<file path="src/rtl/p521_modred.sv">
// p521_modred: word-serial reduction of a 2N-bit product mod p = 2^N - 1.
// Define P521_MODRED_CANON_EN to map the all-ones residue to 0 on output.
module p521_modred #(
  parameter int N = 521,
  parameter int W = 64
) (
  input  logic           clk,
  input  logic           rst,
  input  logic           start,
  input  logic [2*N-1:0] prod,
  output logic           busy,
  output logic           done,
  output logic [N-1:0]   r
);

  localparam int K  = (N + W - 1) / W;
  localparam int KW = K * W;
  localparam int CW = (K > 1) ? $clog2(K) : 1;

  localparam logic [CW-1:0] LAST = CW'(K - 1);
  localparam logic [KW-1:0] MASK = KW'({N{1'b1}});

  localparam logic [1:0] S_IDLE = 2'd0;
  localparam logic [1:0] S_ADD  = 2'd1;
  localparam logic [1:0] S_FOLD = 2'd2;
  localparam logic [1:0] S_FIN  = 2'd3;

  logic [1:0]    state_q, state_d;
  logic [CW-1:0] cnt_q, cnt_d;
  logic          carry_q, carry_d;
  logic [KW-1:0] lo_q, lo_d;
  logic [KW-1:0] hi_q, hi_d;
  logic [KW-1:0] s_q, s_d;
  logic [N-1:0]  r_q, r_d;
  logic          done_q, done_d;
  logic          busy_q, busy_d;

  logic [KW-1:0] s_m;
  logic          s_top;
  logic [W-1:0]  a_c;
  logic [W-1:0]  b_c;
  logic          cin;
  logic [W:0]    sum;
  logic [N-1:0]  t;
  logic [N-1:0]  r_fin;
  int            idx;

  // s[N] sits in the padded top chunk, or in the final carry if N fills it.
  if (N < KW) begin : g_pad
    assign s_top = s_q[N];
  end else begin : g_nopad
    assign s_top = carry_q;
  end

  assign s_m = s_q & MASK;
  assign t   = s_q[N-1:0];

`ifdef P521_MODRED_CANON_EN
  assign r_fin = (&t) ? '0 : t;
`else
  assign r_fin = t;
`endif

  always_comb begin
    idx = int'(cnt_q) * W;
    a_c = lo_q[idx +: W];
    b_c = hi_q[idx +: W];
    cin = carry_q;
    if (state_q == S_FOLD) begin
      a_c = s_m[idx +: W];
      b_c = '0;
      cin = (cnt_q == '0) ? s_top : carry_q;
    end
    sum = {1'b0, a_c} + {1'b0, b_c} + {{W{1'b0}}, cin};
  end

  always_comb begin
    state_d = state_q;
    cnt_d   = cnt_q;
    carry_d = carry_q;
    lo_d    = lo_q;
    hi_d    = hi_q;
    s_d     = s_q;
    r_d     = r_q;
    done_d  = done_q;
    busy_d  = busy_q;
    unique case (state_q)
      S_IDLE: begin
        done_d = 1'b0;
        if (start) begin
          lo_d    = KW'(prod[N-1:0]);
          hi_d    = KW'(prod[2*N-1:N]);
          carry_d = 1'b0;
          cnt_d   = '0;
          busy_d  = 1'b1;
          state_d = S_ADD;
        end
      end
      S_ADD, S_FOLD: begin
        // FOLD rewrites s in place; s[N] is only read at chunk 0
        s_d[idx +: W] = sum[W-1:0];
        carry_d       = sum[W];
        if (cnt_q == LAST) begin
          cnt_d   = '0;
          state_d = (state_q == S_ADD) ? S_FOLD : S_FIN;
        end else begin
          cnt_d = cnt_q + 1'b1;
        end
      end
      S_FIN: begin
        r_d     = r_fin;
        done_d  = 1'b1;
        busy_d  = 1'b0;
        state_d = S_IDLE;
      end
      default: state_d = S_IDLE;
    endcase
  end

  always_ff @(posedge clk) begin
    if (!rst) begin
      state_q <= S_IDLE;
      cnt_q   <= '0;
      carry_q <= 1'b0;
      lo_q    <= '0;
      hi_q    <= '0;
      s_q     <= '0;
      r_q     <= '0;
      done_q  <= 1'b0;
      busy_q  <= 1'b0;
    end else begin
      state_q <= state_d;
      cnt_q   <= cnt_d;
      carry_q <= carry_d;
      lo_q    <= lo_d;
      hi_q    <= hi_d;
      s_q     <= s_d;
      r_q     <= r_d;
      done_q  <= done_d;
      busy_q  <= busy_d;
    end
  end

  assign busy = busy_q;
  assign done = done_q;
  assign r    = r_q;

endmodule

</file>
<file path="config.mk">
export PLATFORM = ihp-sg13g2
export DESIGN_NAME = p521_modred
export DESIGN_NICKNAME = d
export VERILOG_FILES = /design/src/rtl/p521_modred.sv
export SDC_FILE = /design/constraint.sdc
export NUM_CORES = 2
export LEC_CHECK = 0
export BUFFER_PORTS_ARGS = -buffer_cell sg13g2_buf_2
export CAP_MARGIN = 20
export CORE_MARGIN = 22
export CORE_UTILIZATION = 63
export CTS_BUF_LIST = sg13g2_buf_8
export DETAILED_ROUTE_END_ITERATION = 10
export HOLD_SLACK_MARGIN = 0.12
export PLACE_DENSITY = 0.9
export RECOVER_POWER = 100
export REMOVE_ABC_BUFFERS = 1
export SLEW_MARGIN = 40
export SYNTH_ARGS = -nofsm -noshare
export SYNTH_HDL_FRONTEND = slang
export SYNTH_SLANG_ARGS = --single-unit
export TNS_END_PERCENT = 20
</file>
<file path="constraint.sdc">
create_clock -name clk -period 7.2 [get_ports clk]
set_clock_uncertainty 0.05 [all_clocks]
set_input_delay 0.36 -clock clk [delete_from_list [all_inputs] [get_ports clk]]
set_output_delay 0.36 -clock clk [all_outputs]
set_load 0.02 [all_outputs]
</file>
==> impl_metrics.toml <==
[pwr]
power_per_cell_area_nw_per_um2 = 108
swShare_pct = 20.5
power.total_mw = 26.3
p_int_mw = 20.9
switching_power_mw = 5.38
clockPowerShare_pct = 28.0
ir_drop_uv = 3730
seqPwrFrac_pct = 62.2
p_leak_nw = 5630
p_comb_share_pct = 9.8

[routing]
drtIter0Drc = 19100
wl_mm = 796
avgViaCountPerCell = 7.53
drc = 0
detail-route-antenna-nets = 0
wl_per_cell_um = 48.6
vias = 123000
drt_pass1_iterations = 6

[clocking]
cts_setup_buffers = 0
cts_tree = "done"
clk_latency_ns = 0.55
ctsHoldBuffers = 1044
cts_sinks = 2094
cts_max_path_buffers = 4
cts-root-buf = "buf_8"
cts-resized-gates = 0
htreeDepth = 6
path_clk_slew_ns = 0.04
cts-buffers-inserted = 343

[finish]
fillerInstances = 9787
postLayoutCoreUtil_pct = 80.7
regArea_um2 = 103000
multiInputGateArea_um2 = 77700
layout.nets = 17400
area_growth_pct = 27.3
drive_gt1_share_pct = 8.82

[sta]
whs_ns = 0.247
setup_ws_ns = 0.357
slew_headroom_pct = 44.3
timing.final.crit_share_pct = 95.0
rsz0062_at_grt = "no"
worst_pin_slew_ns = 1.40
tns_ns = 0
setup-violations-final = 0
final_hold_viol_count = 0
slew_viol_final = 0
drv_fanout = 1
fmax_mhz = 146
fin_crit_ns = 6.84

[die]
die-area_um2 = 354000
die_h_um = 595
die_x_um = 595
io_pins = 1568
tap_cells = 0
start_util_pct = 63.4
core_um2 = 302000
rows = 145

[setup_path]
setup.worst_path.class = "reg2reg"
cp_max_fo = 8
crit_arrival_ns = 7.19
critPathRequiredTime_ns = 7.55
crit_path_start_kind = "flop"
path_cells = "buf_1, buf_1, buf_1, buf_1, buf_2, buf_1, buf_1, buf_1, buf_1, mux4_1, mux4_1, nand2_2, xor2_1, nand2_2, nor2_1, nor2_1, o21ai_1, nand2_1, nand3_1, nor3_1, or3_1, a221oi_1, o21ai_1, and2_1"
crit_path_max_incr_delay_ns = 0.52
critPathSlowestCell = "a221oi_1"
crit_top_cell = "buf_1"
crit_family = "buffers and inverters"
cp-end-kind = "flop"
worst-path-buf-inv = 9

[min_path]
min_path_type = "reg2reg"

[placement]
dp.final_hpwl_mm = 460
io_buffers = 1567
place.gp.congestion = 0.657
dp_slack_ns = 1.68

[synth]
syn_avg_cell_area_um2 = 17.2
synth_area_um2 = 192000
ys_ff_latch = 2094
ys_warn_count = 1
synth_top_area_share_pct = 53.6
synth.most_common_cell = "nand2_1"
synth_commonest_cells = "nand2_1 (3,559), dfrbpq_1 (2,094), a21oi_1 (2,026), buf_1 (846), nor2_1 (520)"
yosys-top-cells-area = "dfrbpq_1 (54%), nand2_1 (13%), a21oi_1 (9.6%), mux4_1 (7.1%), buf_1 (3.2%)"
syn_inst = 11200
synth_top_flop_cell = "dfrbpq_1"
synth_largest_area_cell = "dfrbpq_1"
synth_cell_type_count = 42
ys_seq_area_share_pct = 53.6

[global_route]
grt_util_all_layers_pct = 26.9
grt_pass1_wl_mm = 1050
metal4_usage_pct = 14.0
antenna_found_initial = 12
use_metal2_pct = 62.3
grt_overflow = 0
grt_max_degree = 17
grt-busiest-layer = "Metal2"
use_metal3_pct = 34.8
grt_pass1_vias = 110000

[outcome]
status = "finished with violations"
violations = "max-fanout violations"

[job]
cap_violations = 0
-- final timing paths --
path	start	endpoint	slack, ns	cells after the start
max reg2reg	cnt_q[0]	s_q[511]	0.36	24
min reg2reg	r[78]	r[78]	0.25	2
min	r[78]	r[78]	0.25	2
max	cnt_q[0]	s_q[511]	0.36	24
-- per-layer routing --
layer   share of wire (%)  routed length (um)
Metal5                1.5               11800
Metal2                 39              310000
Metal3                 36              284000
Metal4                 24              190000
-- power by group through the flow --
stage / clock network (mW) / registers, mW / logic (mW)
floorplan: 0 / 16.5 / 3.22
global placement: 0 / 16.4 / 1.79
detailed placement: 0 / 16.5 / 1.83
CTS: 6.64 / 16.3 / 2.22
global route: 7.49 / 16.3 / 2.66
finish: 7.36 / 16.3 / 2.59
-- per-stage QoR --
stage,instance area [um^2],std cells
after detailed placement,219000,15000
after global placement,219000,15000
final,244000,16400
after CTS,245000,16400
after floorplan,196000,12100
after global routing,244000,16400
-- logic make-up (layout without fill, tap and decap cells) --
kind of cell              count (synthesis)  count (layout)  synth area share (%)
other                                     1            2110               0.00379
buffers and inverters                  1171            4288                  5.85
AOI/OAI and AO/OA                      2474            2474                  12.0
DFF                                    2094            2094                  53.6
xor gates and xnor gates                104             104                 0.788
and+or+nand+nor                        4770            4770                  18.9
muxes                                   547             547                  8.92
-- registers in the layout (all words and copies together), names as in the netlist --
signal / count
s_q: 522
hi_q: 521
lo_q: 521
r: 521
cnt_q: 4
state_q: 2
busy: 1
carry_q: 1
done: 1
-- cell type report --
class,instances,area share (%)
timing repair buffer,3869,16.2
multi-input combinational,7895,31.9
sequential,2094,42.1
clock inverter,1,0.00298
antenna,16,0.0357
inverter,57,0.129
clock buffer,361,3.49
tie,2094,6.23
-- worst reg2reg max path, stage by stage, from the launching register on --
cell and delay, ns:
dfrbpq_1 0.33, buf_1 0.28, buf_1 0.35, buf_1 0.33
buf_1 0.37, buf_2 0.30, buf_1 0.46, buf_1 0.49
buf_1 0.43, buf_1 0.45, mux4_1 0.36, mux4_1 0.28
nand2_2 0.09, xor2_1 0.25, nand2_2 0.17, nor2_1 0.13
nor2_1 0.10, o21ai_1 0.12, nand2_1 0.16, nand3_1 0.10
nor3_1 0.12, or3_1 0.20, a221oi_1 0.52, o21ai_1 0.15
and2_1 0.12
-- placed cells by master (no fill, tap or decap), types with 60 or more instances in the layout --
master	instances
mux2_1	187
nor2_1	521
buf_8	361
nand3_1	195
mux4_1	359
o21ai_1	325
and2_1	184
nand2_1	3559
nor3_1	66
dlygate4sd3_1	1044
buf_2	1047
a21oi_1	2029
nand2b_1	60
tiehi	2094
buf_1	1778
dfrbpq_1	2094
Power figures use the tool's default switching activity.
